File: config.mk
export PLATFORM = ihp-sg13g2
export DESIGN_NAME = pipe_reg
export DESIGN_NICKNAME = d
export VERILOG_FILES = /design/src/rtl/core_pipe_pkg.sv /design/src/rtl/pipe_reg_ctrl.sv /design/src/rtl/pipe_reg.sv
export SDC_FILE = /design/constraint.sdc
export NUM_CORES = 1
export LEC_CHECK = 0
export ABC_AREA = 1
export BUFFER_PORTS_ARGS = -buffer_cell sg13g2_buf_2
export CORE_ASPECT_RATIO = 0.7
export CORE_MARGIN = 20
export CORE_UTILIZATION = 50
export CTS_BUF_LIST = sg13g2_buf_4
export DETAILED_ROUTE_END_ITERATION = 10
export PLACE_DENSITY = 0.89
export REMOVE_ABC_BUFFERS = 1
export SETUP_SLACK_MARGIN = 0.5
export SYNTH_ARGS = -nofsm -noshare
export SYNTH_HDL_FRONTEND = slang
export SYNTH_SLANG_ARGS = --single-unit
File: constraint.sdc
create_clock -name clk -period 1 [get_ports clk]
set_input_delay 0.2 -clock clk [delete_from_list [all_inputs] [get_ports clk]]
set_output_delay 0.2 -clock clk [all_outputs]
set_load 0.05 [all_outputs]
File: src/rtl/core_pipe_pkg.sv
// Shared state encoding and widths for the pipeline register slice.
// No logic; imported by the slice control and datapath.
package core_pipe_pkg;

    typedef enum logic [1:0] {
        PS_EMPTY = 2'b00,
        PS_HALF  = 2'b01,
        PS_FULL  = 2'b10
    } pipe_state_e;

    localparam int PIPE_COUNT_W = 2;

endpackage

File: src/rtl/pipe_reg_ctrl.sv
// Occupancy FSM for the pipeline slice: decodes handshakes into data-entry load strobes.
// Latency 1 cycle in_fire->out_valid; in_ready registered when SKID=1, else ~out_valid|out_ready.
module pipe_reg_ctrl
    import core_pipe_pkg::*;
#(
    parameter bit SKID = 1'b1
) (
    input  logic                    clk,
    input  logic                    reset,
    input  logic                    flush,
    input  logic                    in_valid,
    input  logic                    out_ready,
    output logic                    in_ready,
    output logic                    out_valid,
    output logic [PIPE_COUNT_W-1:0] count,
    output logic                    load_main,
    output logic                    load_skid,
    output logic                    main_from_skid
);

    pipe_state_e r_state;
    pipe_state_e w_state_nxt;
    logic        w_in_fire;
    logic        w_out_fire;

    always_ff @(posedge clk) begin
        if (reset) begin
            r_state <= PS_EMPTY;
        end else begin
            r_state <= w_state_nxt;
        end
    end

    always_comb begin
        w_state_nxt = r_state;
        case (r_state)
            PS_EMPTY: begin
                if (w_in_fire) w_state_nxt = PS_HALF;
            end
            PS_HALF: begin
                if (SKID && w_in_fire && !w_out_fire)      w_state_nxt = PS_FULL;
                else if (!w_in_fire && w_out_fire)         w_state_nxt = PS_EMPTY;
            end
            PS_FULL: begin
                if (!SKID)          w_state_nxt = PS_EMPTY;
                else if (w_out_fire) w_state_nxt = PS_HALF;
            end
            default: w_state_nxt = PS_EMPTY;
        endcase
        // Flush wins over any transfer in the same cycle
        if (flush) w_state_nxt = PS_EMPTY;
    end

    always_comb begin
        out_valid = (r_state == PS_HALF) || (r_state == PS_FULL);
        case (r_state)
            PS_HALF: count = 2'd1;
            PS_FULL: count = 2'd2;
            default: count = 2'd0;
        endcase
        if (SKID) in_ready = (r_state != PS_FULL);
        else      in_ready = !out_valid || out_ready;
    end

    assign w_in_fire  = in_valid & in_ready;
    assign w_out_fire = out_valid & out_ready;

    // Loads are suppressed under flush so held data survives as the last visible value
    assign load_main      = w_in_fire & ~flush & (~out_valid | out_ready);
    assign load_skid      = SKID & w_in_fire & ~w_out_fire & ~flush & (r_state == PS_HALF);
    assign main_from_skid = SKID & w_out_fire & ~flush & (r_state == PS_FULL);

endmodule

File: src/rtl/pipe_reg.sv
// Pipeline stage-boundary register with valid/ready, flush and optional skid entry; 1-cycle latency.
// Backpressure: SKID=1 registered in_ready at full rate, SKID=0 combinational in_ready.
module pipe_reg
    import core_pipe_pkg::*;
#(
    parameter int               WIDTH       = 32,
    parameter logic [WIDTH-1:0] RESET_VALUE = '0,
    parameter bit               SKID        = 1'b1
) (
    input  logic                    clk,
    input  logic                    reset,
    input  logic                    flush,
    input  logic                    in_valid,
    output logic                    in_ready,
    input  logic [WIDTH-1:0]        in_data,
    output logic                    out_valid,
    input  logic                    out_ready,
    output logic [WIDTH-1:0]        out_data,
    output logic [PIPE_COUNT_W-1:0] count
);

    logic             w_load_main;
    logic             w_load_skid;
    logic             w_main_from_skid;
    logic [WIDTH-1:0] w_skid;
    logic [WIDTH-1:0] r_main;

    pipe_reg_ctrl #(
        .SKID(SKID)
    ) u_ctrl (
        .clk            (clk),
        .reset          (reset),
        .flush          (flush),
        .in_valid       (in_valid),
        .out_ready      (out_ready),
        .in_ready       (in_ready),
        .out_valid      (out_valid),
        .count          (count),
        .load_main      (w_load_main),
        .load_skid      (w_load_skid),
        .main_from_skid (w_main_from_skid)
    );

    generate
        if (SKID) begin : g_skid
            logic [WIDTH-1:0] r_skid;
            always_ff @(posedge clk) begin
                if (reset) begin
                    r_skid <= RESET_VALUE;
                end else if (w_load_skid) begin
                    r_skid <= in_data;
                end
            end
            assign w_skid = r_skid;
        end else begin : g_no_skid
            logic w_unused_skid;
            assign w_unused_skid = w_load_skid;
            assign w_skid        = RESET_VALUE;
        end
    endgenerate

    always_ff @(posedge clk) begin
        if (reset) begin
            r_main <= RESET_VALUE;
        end else if (w_main_from_skid) begin
            r_main <= w_skid;
        end else if (w_load_main) begin
            r_main <= in_data;
        end
    end

    assign out_data = r_main;

endmodule

### Word-level counts from Yosys, hierarchy flattened

Cells that the tools add are included.

* bitwise logic cells: 13
* multiplexer cells: 8
* equality and inequality tests: 6
* reduce and logical (&&, ||, !) cells: 9

Operators with widths (number)
* 2-to-1 mux 32 bit: 2
* bitwise AND 1 bit: 9
* 2-to-1 mux 2 bit: 4
* one-hot mux 2 bit (3 select lines): 1
* inequality test 2 x 1 -> 1 bit (second input constant): 2
* one-hot mux 2 bit (2 select lines): 1
* inequality test 3 x 1 -> 1 bit (second input constant): 1
* NOT 1 bit: 3
* AND reduction 3 bit: 1
* == test 2 x 1 -> 1 bit (second input constant): 1
* == test 2 bit (second input constant): 1
* logical AND 1 bit: 2
* zero test 1 bit: 2
* zero test 2 bit: 1
* inequality test 2 bit (second input constant): 1
* nonzero test 2 bit: 1
* OR reduction 2 bit: 1
* logical OR 1 bit: 1
* OR 1 bit: 1

* register bits: 66
* bits of input ports: 37
* output and inout port bits: 36
* word-level logic and storage cells: 39

### Logic depth before layout (Yosys ltp)

Gate-level depths: netlist of run 1.

* depth after elaboration: 7
* mapped depth: 8
* gate-level depth less buffers: 7

### By module

From an unflattened synthesis of run 1, not the netlist that was laid out.

* cell total of the unflattened synthesis: 411
* area total of the unflattened synthesis: 6292.3 um^2

Modules (own cells, without submodules)
* pipe_reg: cells an instance 382, area each 5969.4 um^2, times used 1, seq. area each 3135.3 um^2
* pipe_reg_ctrl: cells an instance 29, area each 323.0 um^2, times used 1, seq. area each 98.0 um^2

### Least setup slack after synthesis of run 1

Ideal clock, no wire load.

* kind: reg2reg
* start: register u_ctrl.r_state[0]
* end: register r_main[10], in the netlist out_data[10]
* buffers on the path: 1
* data arrival time: 1.080 ns
* clock period less this slack: 1.209 ns
* library setup time: 0.130 ns
* stages on the path, launching flop included: 9
* required time: 0.870 ns
* slack: -0.209 ns
* path through: dfrbpq_1 -> inv_1 -> nand2_1 -> nand2_1 -> nor2_2 -> nor2_2 -> buf_1 -> nor2_1 -> nor3_1

* elaborated cells on any way between the ends: 14
* classes of those cells: eq/ne (3); mux (1); bitwise (8); reduce/logical (2)

RTL lines
* from (decl): line pipe_reg_ctrl.sv:21 `pipe_state_e r_state;`
* from (signal assigned): line pipe_reg_ctrl.sv:30 `r_state <= w_state_nxt;`
* inequality test 2 bit: line pipe_reg_ctrl.sv:61 `if (SKID) in_ready = (r_state != PS_FULL);`
* via in_ready: line pipe_reg.sv:14 `output logic in_ready,`
* bitwise AND 1 bit: line pipe_reg_ctrl.sv:65 `assign w_in_fire = in_valid & in_ready;`
* bitwise AND 1 bit (2 in series): line pipe_reg_ctrl.sv:69 `assign load_main = w_in_fire & ~flush & (~out_valid | out_ready);`
* nonzero test 2 bit (no source line)
* to (signal assigned): line pipe_reg.sv:66 `r_main <= w_skid;`
* to (signal assigned): line pipe_reg.sv:68 `r_main <= in_data;`
* to (decl): line pipe_reg.sv:26 `logic [WIDTH-1:0] r_main;`

The timed path passes the listed nets, and every way through them passes these cells.
A chain may end at the register's enable or synchronous reset.

### Worst setup path in the final report of run 1

* start: register u_ctrl.r_state[1]
* end: register r_main[12], in the netlist out_data[12]

* longest elaborated chain between the ends: 6
* elaborated cells on any way between the ends: 14
* classes of those cells: eq/ne (3); mux (1); bitwise (8); reduce/logical (2)

RTL lines
* == test 2 x 1 -> 1 bit or == test 2 bit (tied branches): line pipe_reg_ctrl.sv:55, pipe_reg_ctrl.sv:71
* logical OR 1 bit: line pipe_reg_ctrl.sv:55 `out_valid = (r_state == PS_HALF) || (r_state == PS_FULL);`
* bitwise AND 1 bit or NOT 1 bit (tied branches): line pipe_reg_ctrl.sv:66, pipe_reg_ctrl.sv:69
* bitwise AND 1 bit or OR 1 bit (tied branches): line pipe_reg_ctrl.sv:71, pipe_reg_ctrl.sv:69
* bitwise AND 1 bit (on tied branches): line pipe_reg_ctrl.sv:71, pipe_reg_ctrl.sv:69
* 2-to-1 mux 32 bit or nonzero test 2 bit (tied branches)

Parallel ways exist; a longest one is shown, timed or not.

==> impl_metrics.env, run 1 <==
export IMPL_drtIter0Drc=549
export IMPL_syn_avg_cell_area_sq_um=14.5
export IMPL_netlist_area_leader_share=0.536
export IMPL_die_w_um=171
export IMPL_dr_total_vias=4291
export IMPL_pre_cts_ws_ns=-0.174
export IMPL_nWellTaps=0
export IMPL_hold_viol=0
export IMPL_rows=23
export IMPL_syn_inst=415
export IMPL_min_to="out_data[18]$_SDFFE_PP0P_"
export IMPL_setup_ws_ns=-0.198
export IMPL_worst_setup_path_end_kind="register"
export IMPL_synth_area_leaders="dfrbpq_1 (54%), nor3_1 (9.6%), nand2_1 (8.5%)"
export IMPL_drt_first_pass_iters=5
export IMPL_ctsRootBufferMaster="buf_4"
export IMPL_path_max_fanout=8
export IMPL_dp_cells=587
export IMPL_port_buffer_count=72
export IMPL_crit_type="reg2reg"
export IMPL_place_hpwl_um=11200
export IMPL_cts_hold_buf=0
export IMPL_rr_startpoint="u_ctrl.r_state[1]$_SDFFE_PP0P_"
export IMPL_crit_chain="buf_1 > nand2_2 > nand2_1 > nor2_2 > buf_2 > buf_8 > buf_8 > nor3_1 > nor3_1"
export IMPL_gp_congestion=0.517
export IMPL_skew_ns=0.0172
export IMPL_maxSlewHeadroom=0.890
export IMPL_leakage_uw=0.194
export IMPL_synth_largest_area_cell="dfrbpq_1"
export IMPL_clock_fmax_mhz=835
export IMPL_ys_types=16
export IMPL_io_pins=73
export IMPL_first_global_vias=3911
export IMPL_seq_area_frac_synth=0.536
export IMPL_clk_latency_ns=0.30
export IMPL_ff2ff_setup_slack_ns=-0.20
export IMPL_final_core_util=0.910
export IMPL_avgViaCountPerCell=6.32
export IMPL_clockBufferDepth=2
export IMPL_drcViolationCount=0
export IMPL_metal2_usage=0.305
export IMPL_use_metal3=0.160
export IMPL_synth_ff_latch_count=66
export IMPL_die_h_um=132
export IMPL_holdCritPathClass="in2reg"
export IMPL_grt_overflow=0
export IMPL_yosysWarnings=1
export IMPL_required_ns=1.16
export IMPL_worst_pin_slew_ns=0.275
export IMPL_grt_usage=0.116
export IMPL_layout_cells_non_filler=679
export IMPL_top_usage_layer="Metal2"
export IMPL_power_density_nw_per_um2=601
export IMPL_avgRoutedWirePerCell_um=32.9
export IMPL_cts_num_sinks=66
export IMPL_core_area_sq_um=11400
export IMPL_synthFlopType="dfrbpq_1"
export IMPL_use_metal4=0.0162
export IMPL_crit_start="u_ctrl.r_state[1]$_SDFFE_PP0P_"
export IMPL_drv_slew=0
export IMPL_die_area_sq_um=22600
export IMPL_clk_pin_slew_ns=0.05
export IMPL_drv_fanout=1
export IMPL_synth_most_common_cell="nand2_1"
export IMPL_outcome="finished, violations left"
export IMPL_antenna_found_initial=0
export IMPL_rr_worst_depth=9
export IMPL_rsz0062_at_grt="yes"
export IMPL_cts_buffers=17
export IMPL_timing_rr_end="out_data[12]$_SDFFE_PP0P_"
export IMPL_maxCapViolations=0
export IMPL_wl_um=22400
export IMPL_synth_common_cells="nand2_1 (71), dfrbpq_1 (66), nor3_1 (64), inv_1 (38), nor2_1 (35)"
export IMPL_diodes=0
export IMPL_ctsHtreeMaxLevel=4
export IMPL_grt_max_degree=17
export IMPL_period_share=1.20
export IMPL_cp_slowest_stage_delay_ns=0.22
export IMPL_num_nets_final=704
export IMPL_syn_area_sq_um=6030
export IMPL_ant_nets=0
export IMPL_grt_pass1_wl_um=29000
export IMPL_cp_start_kind="register"
export IMPL_hp_start="reset"
export IMPL_cp_arrival_ns=1.35
export IMPL_hold_path_depth=2
export IMPL_violations="fanout limit, setup timing"
export IMPL_syn_to_final_growth_pct=72.0
export IMPL_drive_above_1_share=0.486
export IMPL_cts_tree="built"
export IMPL_ir_drop_mv=9.17
export IMPL_setup_viol=69
export IMPL_period_needed_ns=1.20
export IMPL_initial_core_util=0.529
export IMPL_critPathSlowestCell="dfrbpq_2"
-- metal layers --
layer / vias to the layer above / wire length [um]
Metal1: 1860 / -
Metal4: 18 / 3040
Metal5: - / 91
Metal2: 2015 / 10800
Metal3: 398 / 8460
-- cell type report --
class	instances	area [sq um]
sequential	66	3290
timing repair buffer	200	3060
multi-input combinational	277	2990
fill	269	1020
tie	66	479
clock buffer	17	247
inverter	39	229
clock inverter	14	76.2
-- cells by family (layout without fill, tap and decap cells) --
kind of cell    count (synthesis)  after routing  synth area share
simple gates                  210            210             0.287
buf+inv                        71            270            0.0740
compound gates                 67             67             0.102
flops                          66             66             0.536
other cells                     1             66           0.00120
-- timing repair --
| item | CTS | global route |
|---|---|---|
| pin swaps | 43 | 37 |
| endpoints found under the setup margin | 102 | 102 |
| resized for setup | 272 | 41 |
| setup buffers | 42 | 19 |
-- report_power, final --
| part | switching, uW | internal (uW) |
|---|---|---|
| clock | 791 | 662 |
| combinational | 560 | 448 |
| sequential | 63.3 | 3710 |
| total | 1410 | 4820 |
-- cell usage in the layout, fill, tap and decap left out, drive strengths merged --
cell type,synthesis,final
inv,39,53
o21ai,32,32
buf,32,217
nand2,72,72
nand3,33,33
nand2b,1,1
a221oi,1,1
tiehi,1,66
nor2,39,39
dfrbpq,66,66
nor3,65,65
a21oi,34,34
-- how the worst max path moves through the flow --
stage	depth (start not counted)	slack (ns)	end
2_1_floorplan	7	-1.11	out_data[0]$_SDFFE_PP0P_
3_3_place_gp	8	-0.02	out_data[23]$_SDFFE_PP0P_
3_5_place_dp	9	-0.17	out_data[4]$_SDFFE_PP0P_
4_1_cts	5	-0.07	out_valid
5_1_grt	10	-0.21	u_ctrl.r_state[0]$_SDFFE_PP0P_
6_report	9	-0.20	out_data[12]$_SDFFE_PP0P_
-- sequential cells by signal, indices dropped and copies added, names as in the netlist --
name            count
g_skid.r_skid      32
u_ctrl.r_state      2
out_data           32
-- through the flow --
stage	setup TNS (ns)	cell area, sq um	hold WS, ns	total power [uW]
finish	-8.27	10400	0.128	6240
global route	-9.98	10400	0.115	6370
floorplan	-58.67	6270	0.259	4100
CTS	-1.16	9970	0.110	6000
global placement	-0.194	7730	0.275	4350
detailed placement	-3.31	7730	0.280	4380
-- worst max-delay path, delay by kind of cell (launching register included) --
family / cells / cell delay [ns]
buf+inv: 4 / 0.39
flops: 1 / 0.22
simple gates: 5 / 0.44
Power figures use the tool's default switching activity.
==> run 2: changes to the inputs <==
MAX_ROUTING_LAYER = Metal4   (was default)
SKIP_LAST_GASP = 1   (was default)
==> run 2 against run 1 <==
Against the previous run: the run still ends with fanout limit, setup timing unresolved; sequential power hardly changed; first-iteration DRC count is 25% lower; maximum frequency is 0.96% lower; non-clock buffer count is 11 higher; critical path depth stayed put; utilization is 0.21 points higher; combinational power hardly changed; die area stayed put; critical path type unchanged; critical endpoint is now out_data[10]$_SDFFE_PP0P_.
==> impl_metrics.env, run 2 (same netlist as run 1, synthesis figures left out) <==
export IMPL_rsz0062_at_grt="yes"
export IMPL_outcome="finished, violations left"
export IMPL_crit_type="reg2reg"
export IMPL_min_to="g_skid.r_skid[14]$_SDFFE_PP0P_"
export IMPL_hold_viol=0
export IMPL_hold_path_depth=3
export IMPL_drv_fanout=1
export IMPL_path_max_fanout=8
export IMPL_rr_worst_depth=9
export IMPL_avgViaCountPerCell=6.23
export IMPL_required_ns=1.15
export IMPL_dr_total_vias=4299
export IMPL_wl_metal2_um=10700
export IMPL_ctsRootBufferMaster="buf_4"
export IMPL_die_area_sq_um=22600
export IMPL_drive_above_1_share=0.472
export IMPL_maxCapViolations=0
export IMPL_regArea_sq_um=3290
export IMPL_setup_viol=70
export IMPL_drv_slew=0
export IMPL_nWellTaps=0
export IMPL_ant_nets=0
export IMPL_metal3_length_um=8580
export IMPL_layout_cells_non_filler=690
export IMPL_power_density_nw_per_um2=599
export IMPL_die_w_um=171
export IMPL_nFillCells=273
export IMPL_core_area_sq_um=11400
export IMPL_period_share=1.21
export IMPL_grt_usage=0.153
export IMPL_clock_fmax_mhz=827
export IMPL_worst_setup_path_end_kind="register"
export IMPL_diodes=0
export IMPL_clockBufferDepth=2
export IMPL_worst_pin_slew_ns=0.275
export IMPL_post_dp_cell_area_sq_um=7730
export IMPL_period_needed_ns=1.21
export IMPL_cts_tree="built"
export IMPL_mostFrequentLayoutCells="buf_1 (71), buf_8 (68), tiehi (66)"
export IMPL_dr_wl_metal4_um=2730
export IMPL_critPathSlowestCell="dfrbpq_2"
export IMPL_grt_overflow=0
export IMPL_drtIter0Drc=414
export IMPL_first_global_vias=3895
export IMPL_crit_chain="buf_2 > nand2_2 > nand2_1 > nor2_2 > buf_1 > buf_1 > buf_4 > nor3_2 > nor3_1"
export IMPL_drt_first_pass_iters=5
export IMPL_dp_cells=587
export IMPL_multi_input_area_sq_um=2960
export IMPL_timing_rr_end="out_data[10]$_SDFFE_PP0P_"
export IMPL_ctsHtreeMaxLevel=4
export IMPL_cts_buffers=17
export IMPL_rr_startpoint="u_ctrl.r_state[1]$_SDFFE_PP0P_"
export IMPL_grt_pass1_wl_um=28100
export IMPL_initial_core_util=0.529
export IMPL_ir_drop_mv=9.45
export IMPL_hp_start="in_data[14]"
export IMPL_rows=23
export IMPL_drcViolationCount=0
export IMPL_holdCritPathClass="in2reg"
export IMPL_cts_num_sinks=66
export IMPL_clk_latency_ns=0.31
export IMPL_cp_slowest_stage_delay_ns=0.22
export IMPL_wl_um=22000
export IMPL_place_hpwl_um=11200
export IMPL_cp_common_cell="buf_1"
export IMPL_num_nets_final=715
export IMPL_ff2ff_setup_slack_ns=-0.21
export IMPL_final_area_sq_um=10400
export IMPL_violations="fanout limit, setup timing"
export IMPL_io_pins=73
export IMPL_cp_arrival_ns=1.36
export IMPL_avgRoutedWirePerCell_um=31.9
export IMPL_final_common_cell="buf_1"
export IMPL_syn_to_final_growth_pct=72.4
export IMPL_antenna_found_initial=0
export IMPL_leakage_uw=0.192
export IMPL_setup_ws_ns=-0.210
export IMPL_port_buffer_count=72
export IMPL_grt_max_degree=17
export IMPL_die_h_um=132
export IMPL_gp_congestion=0.640
export IMPL_clk_pin_slew_ns=0.05
export IMPL_cp_start_kind="register"
export IMPL_skew_ns=0.0184
export IMPL_maxSlewHeadroom=0.890
export IMPL_hold_ws_ns=0.115
-- run 2: cell count changes in the layout (fill, tap and decap cells not counted), sizes merged --
cell,before,now
buf,217,228
-- run 2: what timing repair did --
| item | 4_1_cts | 5_1_grt |
|---|---|---|
| setup endpoints to repair | 102 | 102 |
| hold buffers | 0 | 0 |
| endpoints found under the hold margin | 0 | 0 |
| resized for setup | 241 | 65 |
| setup buffers | 42 | 30 |
| pin swaps | 43 | 19 |
-- run 2: metal layers --
layer,GRT usage,vias up,part of all wire
Metal5,-,-,0
Metal4,0.00641,0,0.12
Metal3,0.159,386,0.39
Metal2,0.293,2020,0.49
Metal1,-,1893,-
-- run 2: how the worst max path moves through the flow --
stage,from,end,slack (ns)
3_5_place_dp,u_ctrl.r_state[1]$_SDFFE_PP0P_,out_data[4]$_SDFFE_PP0P_,-0.17
4_1_cts,u_ctrl.r_state[1]$_SDFFE_PP0P_,out_valid,-0.07
5_1_grt,u_ctrl.r_state[1]$_SDFFE_PP0P_,g_skid.r_skid[0]$_SDFFE_PP0P_,-0.25
6_report,u_ctrl.r_state[1]$_SDFFE_PP0P_,out_data[10]$_SDFFE_PP0P_,-0.21
2_1_floorplan,u_ctrl.r_state[1]$_SDFFE_PP0P_,out_data[0]$_SDFFE_PP0P_,-1.11
3_3_place_gp,in_valid,out_data[23]$_SDFFE_PP0P_,-0.02
-- run 2: critical path: cells and delay by family (launching register included) --
kind,cells,cell delay (ns)
buffers and inverters,4,0.43
DFF,1,0.22
and+or+nand+nor,5,0.41
-- run 2: layout make-up --
| cell class | count | area share |
|---|---|---|
| clock buffers | 17 | 0.0237 |
| flip-flops and latches | 66 | 0.317 |
| repair buffers | 211 | 0.300 |
| multi-input cells | 277 | 0.285 |
| tie cells | 66 | 0.0461 |
| clock inverters | 14 | 0.00733 |
| inverters | 39 | 0.0216 |
-- run 2: report_power, final --
| part | internal [uW] | switching, uW |
|---|---|---|
| sequential | 3710 | 61.7 |
| combinational | 446 | 553 |
| clock | 662 | 796 |
-- run 2: stage by stage --
stage          power [uW]  worst slack (ns)  utilization  setup TNS [ns]
6_report             6230            -0.210        0.913          -10.04
5_1_grt              6370            -0.246        0.913          -13.15
4_1_cts              5980           -0.0700        0.851           -1.26
3_5_place_dp         4380            -0.174        0.679           -3.31
3_3_place_gp         4350           -0.0201        0.678          -0.194
2_1_floorplan        4100             -1.11            -          -58.67
==> run 3: changes to the inputs <==
ABC_CLOCK_PERIOD_IN_PS = 1400   (was default)
PLACE_DENSITY = 0.86   (was 0.89)
clock period = 1.4 ns   (was 1 ns; I/O delays follow)
==> run 3 against run 2 <==
Against the previous run: the run ends with fanout limit unresolved; power down 31%; non-clock buffer count down 53; count of clock-buffer cells in the layout unchanged; sequential share of layout area up 3.6 points; largest power group unchanged; critical path type unchanged; largest cell class unchanged; combinational power down 39%; utilization down 9.4 points; critical path depth down 1; design area down 10%; flip-flop and latch count unchanged; global-route usage down 1.5 points; clock skew down 0.013 ns; die area unchanged.
==> impl_metrics.env, run 3 (same netlist as run 1, synthesis figures left out) <==
export IMPL_grt_usage=0.139
export IMPL_drv_fanout=1
export IMPL_nFillCells=382
export IMPL_initial_core_util=0.529
export IMPL_period_needed_ns=1.22
export IMPL_regArea_sq_um=3290
export IMPL_worst_setup_path_end_kind="register"
export IMPL_final_setup_tns_ns=0
export IMPL_hold_viol=0
export IMPL_io_pins=73
export IMPL_syn_to_final_growth_pct=54.6
export IMPL_ctsRootBufferMaster="buf_4"
export IMPL_use_metal3=0.144
export IMPL_num_nets_final=662
export IMPL_period_share=0.868
export IMPL_clock_power_share=0.225
export IMPL_drv_slew=0
export IMPL_ctsHtreeMaxLevel=4
export IMPL_setup_viol=0
export IMPL_final_common_cell="tiehi"
export IMPL_worst_pin_slew_ns=0.251
export IMPL_skew_ns=0.00555
export IMPL_mostFrequentLayoutCells="tiehi (66), nand2_1 (59), buf_8 (56)"
export IMPL_metal2_usage=0.255
export IMPL_dr_total_vias=3778
export IMPL_maxSlewHeadroom=0.900
export IMPL_gp_congestion=0.628
export IMPL_final_area_sq_um=9320
export IMPL_clock_fmax_mhz=823
export IMPL_grt_overflow=0
export IMPL_use_metal4=0.0154
export IMPL_crit_type="reg2reg"
export IMPL_clockBufferDepth=2
export IMPL_port_buffer_count=72
export IMPL_power_density_nw_per_um2=458
export IMPL_crit_buf_inv=3
export IMPL_clk_latency_ns=0.29
export IMPL_crit_chain="buf_2 > nor3_2 > nor2_2 > nor2_2 > buf_8 > buf_8 > nor2_2 > nor3_2"
export IMPL_swShare=0.205
export IMPL_wl_um=18300
export IMPL_ir_drop_mv=6.15
export IMPL_crit_family="simple AND/OR/NAND/NOR gates"
export IMPL_seqPwrFrac=0.631
export IMPL_grt_pass1_wl_um=25300
export IMPL_critPathSlowestCell="dfrbpq_2"
export IMPL_cts_hold_buf=0
export IMPL_cts_buffers=17
export IMPL_multi_input_area_sq_um=2610
export IMPL_violations="fanout limit"
export IMPL_grt_max_degree=17
export IMPL_cp_common_cell="nor2_2"
export IMPL_internal_power_uw=3400
export IMPL_combPwrFrac=0.144
export IMPL_avgRoutedWirePerCell_um=28.7
export IMPL_drcViolationCount=0
export IMPL_cp_arrival_ns=1.36
export IMPL_path_max_fanout=3
export IMPL_antenna_found_initial=0
export IMPL_holdCritPathClass="in2reg"
export IMPL_leakage_uw=0.228
export IMPL_ant_nets=0
export IMPL_rsz0062_at_grt="yes"
export IMPL_drt_first_pass_iters=5
export IMPL_cp_slowest_stage_delay_ns=0.20
export IMPL_clk_pin_slew_ns=0.04
export IMPL_die_area_sq_um=22600
export IMPL_core_area_sq_um=11400
export IMPL_top_usage_layer="Metal2"
export IMPL_nWellTaps=0
export IMPL_p_switching_uw=874
export IMPL_rows=23
export IMPL_cp_start_kind="register"
export IMPL_first_global_vias=3672
export IMPL_place_hpwl_um=10700
export IMPL_drive_above_1_share=0.366
export IMPL_die_w_um=171
export IMPL_avgViaCountPerCell=5.93
export IMPL_post_dp_cell_area_sq_um=7320
export IMPL_diodes=0
export IMPL_outcome="finished, violations left"
export IMPL_cts_num_sinks=66
export IMPL_die_h_um=132
export IMPL_drtIter0Drc=329
export IMPL_cts_tree="built"
export IMPL_maxCapViolations=0
export IMPL_required_ns=1.54
[run 3: final cells by class]
class / count / share of cell area
Tie cell: 66 / 0.0514
Clock inverter: 14 / 0.00817
Timing Repair Buffer: 158 / 0.257
Sequential cell: 66 / 0.353
Inverter: 39 / 0.0241
Clock buffer: 17 / 0.0265
Multi-Input combinational cell: 277 / 0.280
[run 3: power by group through the flow]
stage	sequential, uW	combinational [uW]	clock (uW)
detailed placement	2690	405	0
floorplan	2780	145	0
global route	2700	649	1040
global placement	2690	392	0
finish	2690	614	963
CTS	2670	524	955
[run 3: timing repair]
action,4_1_cts,5_1_grt
setup buffers,20,13
setup endpoints to repair,100,101
hold endpoints to repair,0,0
pin swaps,11,12
resized for setup,172,82
[run 3: final timing paths]
path | startpoint | end | slack (ns) | cells past startpoint
worst min register to register | g_skid.r_skid[16]$_SDFFE_PP0P_ | g_skid.r_skid[16]$_SDFFE_PP0P_ | 0.29 | 2
worst max-delay path | u_ctrl.r_state[1]$_SDFFE_PP0P_ | out_data[17]$_SDFFE_PP0P_ | 0.18 | 8
worst min-delay path | reset | out_data[10]$_SDFFE_PP0P_ | 0.15 | 2
worst max register to register | u_ctrl.r_state[1]$_SDFFE_PP0P_ | out_data[17]$_SDFFE_PP0P_ | 0.18 | 8
[run 3: worst reg2reg max path: stages, from the launching register on]
cell and delay [ns]:
dfrbpq_2 0.20, buf_2 0.09, nor3_2 0.14, nor2_2 0.13, nor2_2 0.14, buf_8 0.12
buf_8 0.08, nor2_2 0.05, nor3_2 0.11
[run 3: metal layers]
metal	up-vias	routed length, um
Metal5	-	0
Metal4	0	2150
Metal3	269	7260
Metal2	1721	8860
Metal1	1788	-
[run 3: metrics by stage]
stage	utilization	setup WS (ns)	hold slack [ns]	instances	power, uW
5_1_grt	0.818	0.127	0.118	637	4390
2_1_floorplan	-	-0.705	0.267	448	2930
4_1_cts	0.776	0.285	0.137	624	4150
6_report	0.818	0.184	0.153	637	4270
3_3_place_gp	0.643	0.146	0.275	573	3080
3_5_place_dp	0.643	0.0325	0.281	573	3100
